$ cat src/rtl/fp_dot_accumulator.sv
// -----------------------------------------------------------------------------
// fp_dot_accumulator
//
// Streaming float32 accumulator placed after the neuron's floating-point
// multiplier. A run starts with a start pulse and a length. The block then
// accepts exactly that many products over a valid/ready handshake and adds
// each one into a running float32 total. When the run is complete it presents
// the total on an output handshake.
//
// The adder uses the same reduced float semantics as the multiplier:
//   - A zero exponent is treated as signed zero. Denormals are flushed.
//   - Alignment truncates, with no guard bits, and so does normalization.
//   - Overflow saturates to signed infinity. An infinite operand forces
//     infinity.
//   - NaN is never produced.
//
// Ports
//   clk        in   rising-edge clock
//   rst        in   synchronous, active-high reset
//   start      in   begin a run; honoured only while idle
//   len        in   number of products in the run, sampled with start
//   product    in   float32 product from the multiplier
//   in_valid   in   product is valid
//   in_ready   out  a product is accepted this cycle (ACC state)
//   sum        out  accumulated float32 total, driven from the accumulator
//   sum_valid  out  total is complete (DONE state)
//   sum_ready  in   downstream consumes the total
//   busy       out  block is not idle
// -----------------------------------------------------------------------------
module fp_dot_accumulator #(
  parameter int LEN_WIDTH = 8
) (
  input  logic                 clk,
  input  logic                 rst,
  input  logic                 start,
  input  logic [LEN_WIDTH-1:0] len,
  input  logic [31:0]          product,
  input  logic                 in_valid,
  output logic                 in_ready,
  output logic [31:0]          sum,
  output logic                 sum_valid,
  input  logic                 sum_ready,
  output logic                 busy
);

  typedef enum logic [1:0] {
    S_IDLE = 2'd0,
    S_ACC  = 2'd1,
    S_DONE = 2'd2
  } state_t;

  state_t               r_state;
  state_t               w_next_state;
  logic [31:0]          r_acc;
  logic [LEN_WIDTH-1:0] r_count;
  logic                 w_accept;
  logic                 w_start_run;
  logic [31:0]          w_fadd;

  // ---------------------------------------------------------------------------
  // Single-cycle float32 adder with flush-to-zero, truncation and saturation.
  // ---------------------------------------------------------------------------
  function automatic logic [31:0] fadd(input logic [31:0] a, input logic [31:0] b);
    logic        sa, sb, sl;
    logic [7:0]  ea, eb, el, es, d;
    logic [22:0] fa, fb;
    logic [23:0] ml, ms_raw, ms, diff, mant;
    logic [24:0] s25;
    logic [4:0]  lz;
    logic        found;
    logic [9:0]  en;
    logic [31:0] r;

    sa = a[31]; ea = a[30:23]; fa = a[22:0];
    sb = b[31]; eb = b[30:23]; fb = b[22:0];
    r      = 32'h0;
    sl     = 1'b0;
    el     = 8'd0;
    es     = 8'd0;
    ml     = 24'd0;
    ms_raw = 24'd0;
    ms     = 24'd0;
    diff   = 24'd0;
    mant   = 24'd0;
    s25    = 25'd0;
    lz     = 5'd0;
    found  = 1'b0;
    en     = 10'd0;
    d      = 8'd0;

    if (ea == 8'hFF) begin
      // Infinity in a wins, including when both are infinite.
      r = {sa, 8'hFF, 23'd0};
    end else if (eb == 8'hFF) begin
      r = {sb, 8'hFF, 23'd0};
    end else if (ea == 8'd0) begin
      // Zero plus x passes x through untouched.
      r = b;
    end else if (eb == 8'd0) begin
      r = a;
    end else begin
      // Order the operands by magnitude. The exponent/fraction pair compares
      // as an unsigned magnitude.
      if ({ea, fa} >= {eb, fb}) begin
        sl = sa; el = ea; es = eb;
        ml = {1'b1, fa}; ms_raw = {1'b1, fb};
      end else begin
        sl = sb; el = eb; es = ea;
        ml = {1'b1, fb}; ms_raw = {1'b1, fa};
      end

      d  = el - es;
      ms = (d >= 8'd24) ? 24'd0 : (ms_raw >> d);

      if (sa == sb) begin
        s25 = {1'b0, ml} + {1'b0, ms};
        if (s25[24]) begin
          mant = s25[24:1];
          en   = {2'b00, el} + 10'd1;
        end else begin
          mant = s25[23:0];
          en   = {2'b00, el};
        end
        if (en >= 10'd255) r = {sl, 8'hFF, 23'd0};
        else               r = {sl, en[7:0], mant[22:0]};
      end else begin
        // The larger operand is subtracted from, so the difference is never
        // negative.
        diff = ml - ms;
        if (diff == 24'd0) begin
          r = 32'h0;
        end else begin
          for (int i = 23; i >= 0; i--) begin
            if (!found) begin
              if (diff[i]) found = 1'b1;
              else         lz    = lz + 5'd1;
            end
          end
          mant = diff << lz;
          en   = {2'b00, el} - {5'b00000, lz};
          if ($signed(en) <= 10'sd0) r = {sl, 31'd0};
          else                       r = {sl, en[7:0], mant[22:0]};
        end
      end
    end
    return r;
  endfunction

  assign w_fadd      = fadd(r_acc, product);
  assign w_accept    = (r_state == S_ACC) && in_valid;
  assign w_start_run = (r_state == S_IDLE) && start;

  // ---------------------------------------------------------------------------
  // State and datapath registers
  // ---------------------------------------------------------------------------
  // NOTE: state is updated with non-blocking assignments so every register in
  // this block samples the values from before the edge. This is the same for
  // all of them, whatever order they are written in.
  always_ff @(posedge clk) begin
    if (rst) begin
      r_state <= S_IDLE;
      r_acc   <= 32'h0;
      r_count <= '0;
    end else begin
      r_state <= w_next_state;
      if (w_start_run) begin
        r_acc   <= 32'h0;
        r_count <= len;
      end else if (w_accept) begin
        r_acc   <= w_fadd;
        r_count <= r_count - 1'b1;
      end
    end
  end

  // ---------------------------------------------------------------------------
  // Next-state and output decode. The handshake outputs depend only on the
  // registered state, so no input feeds through to them combinationally.
  // ---------------------------------------------------------------------------
  // NOTE: every output is assigned a default before the case statement, so
  // no path can leave a value unassigned and no latch is inferred.
  always_comb begin
    w_next_state = r_state;
    in_ready     = 1'b0;
    sum_valid    = 1'b0;
    busy         = 1'b1;
    unique case (r_state)
      S_IDLE: begin
        busy = 1'b0;
        if (start) begin
          w_next_state = (len == '0) ? S_DONE : S_ACC;
        end
      end
      S_ACC: begin
        in_ready = 1'b1;
        if (in_valid && (r_count == {{(LEN_WIDTH-1){1'b0}}, 1'b1})) begin
          w_next_state = S_DONE;
        end
      end
      S_DONE: begin
        sum_valid = 1'b1;
        if (sum_ready) w_next_state = S_IDLE;
      end
      default: begin
        w_next_state = S_IDLE;
      end
    endcase
  end

  assign sum = r_acc;

endmodule

$ cat config.mk
export PLATFORM = ihp-sg13g2
export DESIGN_NAME = fp_dot_accumulator
export DESIGN_NICKNAME = d
export VERILOG_FILES = /design/src/rtl/fp_dot_accumulator.sv
export SDC_FILE = /design/constraint.sdc
export NUM_CORES = 1
export LEC_CHECK = 0
export ABC_AREA = 1
export BUFFER_PORTS_ARGS = -buffer_cell sg13g2_buf_2
export CORE_MARGIN = 25
export CORE_UTILIZATION = 45
export DETAILED_ROUTE_END_ITERATION = 10
export GPL_TIMING_DRIVEN = 1
export SKIP_CTS_REPAIR_TIMING = 1
export SLEW_MARGIN = 10
export SYNTH_ARGS = -nofsm -noshare
export SYNTH_HDL_FRONTEND = slang
export SYNTH_SLANG_ARGS = --single-unit
export TNS_END_PERCENT = 5
$ cat constraint.sdc
create_clock -name clk -period 8.82 [get_ports clk]
set_input_delay 1.764 -clock clk [delete_from_list [all_inputs] [get_ports clk]]
set_output_delay 1.764 -clock clk [all_outputs]
set_load 0.02 [all_outputs]
# ---- After elaboration in Yosys (flattened, before gate mapping)
# Cells that the tools add are included.
dict set report totals {
  ram_bits 0
  romBits 0
  mem_count 0
  input_bits 45
  latch_bits 0
  output_inout_bits 35
  ff_bits 42
  word_cells 485
}
dict set report classes {
  bitwise_logic 1
  reduce_logical 13
  mux 421
  mul 0
  eq_ne 11
  order_cmp 4
  add_sub_neg 29
  div_mod_pow 0
  shifts 2
}
# op count
set op_table {}
lappend op_table {{2-to-1 mux 5 bit} 190}
lappend op_table {{2-to-1 mux 24 bit} 9}
lappend op_table {{2-to-1 mux 1 bit} 188}
lappend op_table {{2-to-1 mux 32 bit} 5}
lappend op_table {{adder 5 x 1 -> 5 bit (second input constant)} 23}
lappend op_table {{2-to-1 mux 8 bit} 12}
lappend op_table {{2-to-1 mux 31 bit} 3}
lappend op_table {{2-to-1 mux 23 bit} 3}
lappend op_table {{2-to-1 mux 10 bit} 5}
lappend op_table {{greater-or-equal comparator 31 bit} 1}
lappend op_table {{adder 24 x 24 -> 25 bit} 1}
lappend op_table {{logical NOT 24 bit} 1}
lappend op_table {{logical NOT 8 bit} 3}
lappend op_table {{left shift 24 x 5 -> 23 bit} 1}
lappend op_table {{>> shifter 24 x 8 -> 24 bit} 1}
lappend op_table {{subtractor 24 bit} 1}
lappend op_table {{== test 8 bit (second input constant)} 2}
lappend op_table {{greater-or-equal comparator 10 x 8 -> 1 bit (second input constant)} 1}
lappend op_table {{adder 8 x 1 -> 9 bit (second input constant)} 1}
lappend op_table {{less-or-equal comparator 9 x 1 -> 1 bit (second input constant)} 1}
lappend op_table {{2-to-1 mux 9 bit} 1}
lappend op_table {{subtractor 8 x 5 -> 9 bit} 1}
lappend op_table {{== test 8 x 1 -> 1 bit (second input constant)} 1}
lappend op_table {{greater-or-equal comparator 8 x 5 -> 1 bit (second input constant)} 1}
lappend op_table {{other kinds (18)} 25}

# ---- Depth between registers and ports, before layout
# Gate-level depths: netlist of the first run.
dict set report logic_depth {
  word_depth 233
  depth_mapped 126
  ltp_nobuf 120
}

# ---- Worst setup path after synthesis of the first run
# OpenSTA, ideal clock, no wires.
dict set report synth_path {
  path_kind {input port to flip-flop}
  start {in product[5]}
  end {reg r_acc[15], in the netlist sum[15]}
  path_stages 109
  setup_ns 0.121
  required_time_ns 8.699
  n_path_buf 9
  arrival_ns 9.143
  slack_ns -0.444
  path_cell_list {buf_16 > xnor2_1 > nand3_1 > nor2b_2 > nand2_2 > nand2_2 > nand2_2 > nand2_2 > nand2_2 > nand2_2 > nand2_2 > nand2_2 > nand2_2 > nand2_2 > nand2_2 > nand2_2 > buf_8 > inv_2 > (+73 left out) > nand3_1 > buf_4 > nand2_2 > buf_8 > nand2_2 > a21oi_2 > xor2_1 > nor3_1 > nor2b_1 > nand2_2 > nand2_2 > nand2_2 > buf_8 > buf_8 > nand3_1 > nand2_2 > nand2_2 > a21oi_2}
}
dict set report synth_via {
  elab_chain_cells 233
  word_cells_on_any_way 445
  cone_classes {add/sub: 28; order compare: 4; shift: 2; mux: 410; reduce/logical: 1}
}
# item line_no
set synth_rtl {}
lappend synth_rtl {{start: declaration} 37} ;# input logic [31:0] product,
lappend synth_rtl {{greater-or-equal comparator 31 bit} 104} ;# if ({ea, fa} >= {eb, fb}) begin
lappend synth_rtl {{2-to-1 mux 8 bit} 104}
lappend synth_rtl {{2-to-1 mux 8 bit} 99} ;# end else if (eb == 8'd0) begin
lappend synth_rtl {{2-to-1 mux 8 bit} 96} ;# end else if (ea == 8'd0) begin
lappend synth_rtl {{2-to-1 mux 8 bit} 94} ;# end else if (eb == 8'hFF) begin
lappend synth_rtl {{2-to-1 mux 8 bit} 91} ;# if (ea == 8'hFF) begin
lappend synth_rtl {{subtractor 8 bit} 112} ;# d = el - es;
lappend synth_rtl {{>> shifter 24 x 8 -> 24 bit or greater-or-equal comparator 8 x 5 -> 1 bit (tied branches)} 113} ;# ms = (d >= 8'd24) ? 24'd0 : (ms_raw >> d);
lappend synth_rtl {{(+217 left out)} --}
lappend synth_rtl {{less-or-equal comparator 9 x 1 -> 1 bit} 141} ;# if ($signed(en) <= 10'sd0) r = {sl, 31'd0};
lappend synth_rtl {{2-to-1 mux 31 bit} 141}
lappend synth_rtl {{2-to-1 mux 32 bit} 130} ;# if (diff == 24'd0) begin
lappend synth_rtl {{2-to-1 mux 32 bit (*)} 115} ;# if (sa == sb) begin
lappend synth_rtl {{2-to-1 mux 32 bit (*)} 99}
lappend synth_rtl {{2-to-1 mux 32 bit (*)} 96}
lappend synth_rtl {{2-to-1 mux 32 bit (*)} 94}
lappend synth_rtl {{2-to-1 mux 31 bit (*)} 91}
lappend synth_rtl {{end signal: assignment} 170} ;# r_acc <= w_fadd;
lappend synth_rtl {{end: declaration} 54} ;# logic [31:0] r_acc;
# Every way passes the cells marked *; elsewhere a longest branch is shown, timed or not. The select of a mux whose other input is x is not followed.
# A chain may end at the register's enable or synchronous reset.

# ---- Final worst setup path of the first run
dict set report layout_path {
  start {in product[18]}
  end {reg r_acc[10], in the netlist sum[10]}
}
# The elaborated chain is that of the path after synthesis.

==> results of run 1 <==
## routing by layer
layer | global-route usage | vias up | share of wire
Metal1 | - | 6998 | -
Metal4 | 0.00314 | 21 | 0.086
Metal3 | 0.159 | 647 | 0.42
Metal5 | 0.00183 | - | 0.0070
Metal2 | 0.253 | 6179 | 0.49
## cell usage in the layout, fill, tap and decap left out, drive strengths merged
| cell | Yosys | layout |
|---|---|---|
| tiehi | 1 | 42 |
| nor2b | 19 | 19 |
| xor2 | 18 | 18 |
| xnor2 | 51 | 51 |
| buf | 116 | 739 |
| nand3b | 2 | 2 |
| nand3 | 129 | 129 |
| nor2 | 153 | 153 |
| and3 | 2 | 2 |
| o21ai | 192 | 192 |
| nand2b | 42 | 42 |
| dfrbpq | 42 | 42 |
| a22oi | 26 | 26 |
| and2 | 10 | 10 |
| nor4 | 13 | 13 |
| nand4 | 18 | 18 |
| a21oi | 171 | 171 |
| nand2 | 477 | 477 |
| a21o | 15 | 15 |
| nor3 | 17 | 17 |
| mux2 | 17 | 17 |
| or2 | 2 | 2 |
| a221oi | 7 | 7 |
| inv | 213 | 219 |
## report_power, final
| part | total, W | switching [W] | internal (W) |
|---|---|---|---|
| Clock | 0.000143 | 0.0000645 | 0.0000772 |
| Sequential | 0.000331 | 0.0000284 | 0.000302 |
| Combinational | 0.00204 | 0.00124 | 0.000807 |
## path summary, 6_finish.rpt
path,to,slack [ps],cells past startpoint
worst min register to register,sum[31],310,2
worst max register to register,sum[10],-390,110
worst min-delay path,sum[31],310,2
worst max-delay path,sum[10],-1720,107
## logic make-up after synthesis
group,after synthesis
compound gates,411
xor+xnor,69
buf+inv,332
flops,42
mux,17
other cells,1
simple gates,884
## synth_stat cells, drive strengths merged
master       number  area share
a221oi            7      0.0052
nor2            153       0.063
a22oi            26       0.014
a21oi           171       0.088
mux2             17       0.017
buf             116        0.14
xnor2            51       0.038
and3              2      0.0013
nor2b            19      0.0092
inv             213       0.081
o21ai           192       0.089
tiehi             1     0.00037
a21o             15      0.0098
nand2           477        0.21
nand4            18       0.010
or2               2      0.0010
xor2             18       0.013
nor4             13      0.0078
nor3             17      0.0094
nand3           129       0.060
dfrbpq           42        0.11
nand3b            2      0.0013
dlygate4sd2       3      0.0022
nand2b           42       0.020
and2             10      0.0046
## critical path, delay by kind of cell
kind                      cells  cell delay [ps]
AOI/OAI and AO/OA             6              620
and+or+nand+nor              39             3010
xor gates and xnor gates      2              460
buffers and inverters        60             4730
## sequential cells by signal, summed over array words and instances, names as in the netlist
signal / count
sum: 32
r_state: 2
r_count: 8
## metrics by stage
step | setup TNS, ps | utilization | worst slack [ps] | instance area (um2)
after global placement | -23800 | 0.523 | -827 | 22200
after floorplan | -11790 | - | -426 | 19800
after global routing | -63480 | 0.548 | -2120 | 23300
after CTS | -31800 | 0.529 | -1110 | 22400
final | -50580 | 0.548 | -1720 | 23300
after detailed placement | -37380 | 0.523 | -1300 | 22200
## final cells by class
class	count	area share
tie	42	0.0131
inverter	213	0.0681
clock buffer	9	0.00913
timing repair buffer	730	0.254
clock inverter	6	0.00140
sequential	42	0.0885
multi-input combinational	1381	0.566
==> results, run 1 <==
- The ratio of final minimum period to clock period is 1.19.
- The die covers 66700 um2.
- The max-slew headroom at the worst pin is 0.811.
- For this run, the post-layout net count is ~2500.
- For this run, design rule violations remaining after detail routing come to 0.
- The aggregate global routing overflow is 0.
- The clock tree from TritonCTS is built.
- The share of the synthesized area in compound gates (AO/OA/AOI/OAI) is 0.207.
- VDD sags by at most 3.35 mV.
- In this run the worst setup path begins at product[18].
- The most frequent cell on the critical path is buf_1.
- The critical path is of the input port to flip-flop type.
- The leakage power figure is ~1300 nW.
- The post-layout total power is roughly 0.0025 W.
- 80 I/O pins were placed.
- The total count of max-transition violations in the final report was 0.
- The largest individual stage delay along the critical path comes from the cell xor2_1.
- Tap insertion was completed with 0 tapcells.
- The Metal3 wire length is approximately 23000 um.
- The final-report hold violation count came to 0.
- Across every metal layer, demand over resource in global routing totals 0.102.
- The H-tree was split into 3 levels.
- The count of antenna diodes in the layout is 0.
- After detailed routing, the total wire length is between 50000 and 60000 um.
- The source of the worst register-to-register timing path is sum[6].
- The number of max-fanout violations in the final report is 0.
- The count of cells in the finished layout, fillers not included, comes to around 2400.
- The number of placed instances, taps included, is ~2300.
- The tree built by TritonCTS fans out to 42 sinks.
- The power density over the cells is 108 nW/um2.
- The number of setup violations in the final report is 31.
- No sink is reached through more buffers than the 2 on the longest clock path.
- After the first detailed-routing iteration, the DRC count stood at ~1100.
- After synthesis, the share of cell area in mux cells is 0.0172.
- The die width is between 200 and 300 um.
- Final hold analysis gives a worst-case slack of 309 ps.
- The initial antenna violation count is 0.
- Subtracting the final worst setup slack from the clock period gives 10540 ps.
- The path class of the tightest hold or removal check is flip-flop to flip-flop.
- The longest individual stage delay on the worst path is 290 ps.
- Derived from the worst setup path, the maximum achievable clock frequency is between 90 and 100 MHz.
- The worst setup path is captured at a flip-flop.
- Dividing the detail-routed wire length by the instance count gives about 22 um.
- The initial utilization of the core area, before any placement, comes to 0.460.
- The post-synthesis instance total is 1756.
- The detailed router put a total of ~26000 um of wire on Metal2.
- The biggest fanout along the worst timing path is 8.
- In the final layout, the share of cells above drive strength 1 is 0.194.
- Entering global routing, the biggest net connects 9 pins.
- The register bit total from synthesis is 42.
- The checks that failed: setup timing.
- The floorplan step set the die height to approximately 260 um.
- Detailed placement finished with a half-perimeter wire length of 44800 um.
- In this run, CTS created clock tree buffers numbering 9.
- The cell row count is 54.
- The area of the multi-input gates is 13200 um2.
- The signal arrival time at the worst endpoint is 10600 ps.
- The clock insertion delay at the later pin of the skew report is approximately 190 ps.
- CTS placed an instance of buf_8 at the clock tree root.
- Counting the fill cells in the layout gives ~2700.
- The number of vias after detailed routing is ~14000.
- The startpoint identified for the worst hold timing path is sum[31].
- Across the run, the number of max-cap violations was 0.
- Of the total synthesized cell area, the portion taken by AND, OR, NAND and NOR gates is 0.397.
- The per-instance average area after synthesis is between 10 and 15 um2.
- The flow ran to the end, but the final reports show violations.
- Setup slack on the critical path of the routed design comes to -1720 ps.
- The setup skew after layout is between 9 and 10 ps.
- The wire length of the first global-routing pass is between 70000 and 80000 um.
- Synthesis instantiated 43 different standard cells from the library.
- Data on the critical path is required at its endpoint by between 8000 and 9000 ps.
- Setup repair after global routing could not meet its margin everywhere.
- The actual transition at the worst max-transition pin is about 470 ps.
- For this run, the register share of the synthesized area comes to 0.105.
- The largest family of logic cells by synthesized area is simple AND/OR/NAND/NOR gates.
- The cell area that synthesis handed to floorplanning was slightly below 20000 um2.
- The register area is ~2100 um2.
- The per-cell via count in the routed design is 5.71.
- The number of warning messages in the yosys log is 1.
- Detailed routing placed a total of 4670 um of wire on Metal4.
- Port buffering added slightly below 80 buffers.
- The via count of the first global-routing pass was 12600.
- The region available for standard cell placement spans approximately 42000 um2.
- The xor and xnor area share after synthesis is 0.0513.
- The number of antenna-violating nets in the routed design is 0.
- Relative to the synthesized area, the layout overhead comes to 19.1%.
- The first TritonRoute pass finished after 5 iterations.
- The worst setup path is launched from an input port.
- Clock-pin slew was measured on the worst setup and hold paths at approximately 30 ps.
- Routability-driven placement finished with a final weighted congestion of 0.536.
Note: power is estimated with default switching activity, not from simulation.
==> run 2, diff against run 1 <==
Settings changed: SETUP_SLACK_MARGIN from default to 0.3.
Clock period 8.82 ns to 11.95 ns, I/O delays scaled along.
==> run 2 against run 1 <==
  * The run now ends clean
  * Cell area shrank 17%
  * Final cell count is 21% lower
  * Sequential share of layout area increased by 1.8 points
  * Die area did not move
  * Combinational power is 40% lower
  * Clock power fell by 27%
  * Wire length is 14% lower
  * Register-to-register slack better by 3200 ps
  * Hold slack worse by 10 ps
  * Critical path depth up 3
  * Critical endpoint is now sum[6]
  * Largest cell class unchanged
  * Largest power group unchanged
==> results, run 2 (synthesis results as in run 1) <==
- The flow ran to the end, and the final reports show no timing, DRC or antenna violations.
- The half-perimeter wire length after placement is 39600 um (-12%).
- The root buffer cell chosen for the clock tree is buf_8.
- In the finished design, the share of the clock period the worst path needs comes to 0.936.
- The per-cell via count in the routed design came to 6.08 (+6.5%).
- The placeable core area is 42400 um2 (unchanged).
- The final-report hold violation count is 0 (unchanged).
- The Metal2 usage is 0.223 (-0.0306).
- The total number of clock tree sinks came to 42 (unchanged).
- The sum of buffers and inverters on the critical path is 9 (-85%).
- The clock transition at the registers of the reported paths is 30 ps (about the same).
- The worst-case reg-to-reg path depth is 108 (-1.8%).
- The data required time of the worst path came to 12010 ps (+3130 ps).
- The routing usage on Metal4 was 0.00124 (-0.00190).
- The number of setup violations in the final report was 0 (-100%).
- The setup skew after layout is 5.88 ps (-3.35 ps).
- The most used routing layer is Metal2.
- Among cell families on the critical path, the largest total delay comes from simple AND/OR/NAND/NOR gates.
- TritonCTS built the clock tree.
- The clock period could shrink to around 11000 ps.
- The initial core utilization is 0.460 (unchanged).
- The max-slew headroom at the worst pin is 0.793 (-0.0178).
- The number of top-level pins is 80 (unchanged).
- The top cell types in the final layout, fill and taps aside, are nand2_1, o21ai_1, nand2_2.
- The logic gate share of total power is 0.779 (-0.033).
- The filler cell count in the final layout is 2818 (+5.3%).
- The area growth from synthesis to layout is -1.29%.
- The area of the multi-input gates came to 13200 um2 (about the same).
- The detailed-routing wirelength on Metal2 is 23300 um (-12%).
- The number of antenna-violating nets in the routed design came to 0 (unchanged).
- The wire length reported by the detailed router is 46700 um (-14%).
- The number of max-fanout violations in the final report is 0 (unchanged).
- The number of buffers created by CTS is 9 (unchanged).
- The worst supply voltage drop on vdd is 2.76 mV (-18%).
- The final routed wire length divided by cell count was 24.3 um (+8.8%).
- The well-tap cell count is 0 (unchanged).
- The count of antenna diodes in the layout is 0 (unchanged).
- The longest individual stage delay on the worst path is 250 ps (-40 ps).
- For hold timing, the worst endpoint is r_count[4].
- The wire length of the first global-routing pass is 70000 um (-12%).
- The net count of the finished layout was 1962 (-20%).
- The biggest fanout along the worst timing path is 8 (unchanged).
- The die width is 258 um (unchanged).
- The final estimated routing congestion in global placement came to 0.521 (-2.9%).
- The flip-flop count of the largest register after layout was 32 (unchanged).
- The starting DRC count in detailed routing is 760 (-31%).
- The signal arrival time at the worst endpoint was 11240 ps (+640 ps).
- Timing would allow up to roughly 90 MHz.
- The pin count of the biggest net entering global routing is 9 (unchanged).
- The final worst slack came to 763 ps (+2480 ps).
- The critical path is of the input port to flip-flop type.
- The reported net switching power came to 0.000860 W (-35%).
- The slowest stage of the critical path belongs to the cell xnor2_1.
- The share of total power in the clock network was 0.066 (+0.009).
- The fraction of layout cells with a size suffix above 1 is 0.234 (+0.0393).
- The clock tree buffer depth was 2 (unchanged).
- The aggregate global routing overflow is 0 (unchanged).
- The total global-route track usage was 0.0898 (-0.0120).
- Setup repair after global routing could not meet its margin everywhere.
- The area enclosed by the die boundary came to 66700 um2 (unchanged).
- The internal power is 0.000707 W (-40%).
- The register area is 2060 um2 (unchanged).
- The classification of the worst-slack hold path is flip-flop to flip-flop.
- The cell row count is 54 (unchanged).
- The source of the worst hold timing path is r_count[4].
- The number of vias after detailed routing is 11700 (-16%).
- The power density over the cells came to 81.4 nW/um2 (-25%).
- The leakage power figure was 1510 nW (+17%).
- The worst setup path is captured at a flip-flop.
- By instance count, the cell type seen most on the critical path is nand2_2.
- The height of the chip was 258 um (unchanged).
- The H-tree depth came to 3 (unchanged).
- The actual transition at the worst max-transition pin was 518 ps (+44.7 ps).
- The Metal3 wire length is 20500 um (-9.4%).
- The count of max-cap constraint violations is 0 (unchanged).
- The sum of negative setup slack is 0 ps (+50580 ps).
- The library cell used most frequently in the layout, excluding fill and tap cells, is nand2_1.
- The initial antenna violation count is 0 (unchanged).
- The net switching fraction of the power is 0.548 (+0.0201).
- The critical register-to-register path endpoint is sum[6].
- The source of the worst register-to-register timing path is sum[4].
- The post-placement setup slack is 32.9 ps (+1330 ps).
- The total count of max-transition violations in the final report came to 0 (unchanged).
- STA classifies the critical path startpoint as an input port.
- The number of stages on the worst hold path is 2 (unchanged).
- The via count of the first global-routing pass came to 11000 (-13%).
- The Metal3 global-route usage is 0.144 (-0.0153).
- The proportion of power drawn by flip-flops and latches is 0.155 (+0.024).
- The length of routed Metal4 wiring is 2910 um (-38%).
- The clock insertion delay at the later pin of the skew report was 180 ps (about the same).
- The final routed DRC violation total came to 0 (unchanged).
- The number of detailed-routing iterations run before antenna repair came to 5 (unchanged).
- The setup slack on the worst flop-to-flop path is 2770 ps (+3160 ps).
- The number of port buffers is 79 (unchanged).
[run 2: worst min-delay path, cell delays in order, from the launching register on]
cell,delay (ps)
dfrbpq_1,180
nand2_1,40
a21oi_1,50
[run 2: how the worst max path moves through the flow]
stage,slack (ps),from,endpoint,depth (start not counted)
2_1_floorplan,2060,product[5],sum[15],109
3_3_place_gp,350,product[18],sum[10],93
3_5_place_dp,30,product[20],sum[10],102
4_1_cts,190,product[20],sum[10],102
5_1_grt,-2,product[1],sum[6],118
6_report,760,product[1],sum[6],110
[run 2: power by group through the flow]
stage          sequential (W)  combinational, W  clock [W]
4_1_cts              0.000243           0.00117   0.000105
3_3_place_gp         0.000245           0.00116          0
3_5_place_dp         0.000245           0.00116          0
2_1_floorplan        0.000244           0.00101          0
5_1_grt              0.000246           0.00134   0.000111
6_report             0.000243           0.00122   0.000104
[run 2: final cells by class]
cell class | count | share of cell area
Clock buffer | 9 | 0.0110
Clock inverter | 6 | 0.00169
Inverter | 213 | 0.0821
Multi-Input combinational cell | 1381 | 0.682
Sequential cell | 42 | 0.107
Tie cell | 42 | 0.0158
Timing Repair Buffer | 228 | 0.100
[run 2: through the flow]
step | total power (W) | area, um2 | hold WS, ps | utilization | std cells
after floorplan | 0.00125 | 19800 | 275 | - | 1797
after global placement | 0.00140 | 18500 | 293 | 0.436 | 1855
after detailed placement | 0.00141 | 18500 | 292 | 0.436 | 1855
after CTS | 0.00152 | 18700 | 301 | 0.442 | 1870
after global routing | 0.00170 | 19300 | 313 | 0.454 | 1921
final | 0.00157 | 19300 | 299 | 0.454 | 1921
[run 2: metal layers]
layer / up-vias / share of wire
Metal5: - / 0.00015
Metal4: 4 / 0.062
Metal3: 423 / 0.44
Metal2: 5294 / 0.50
Metal1: 5968 / -
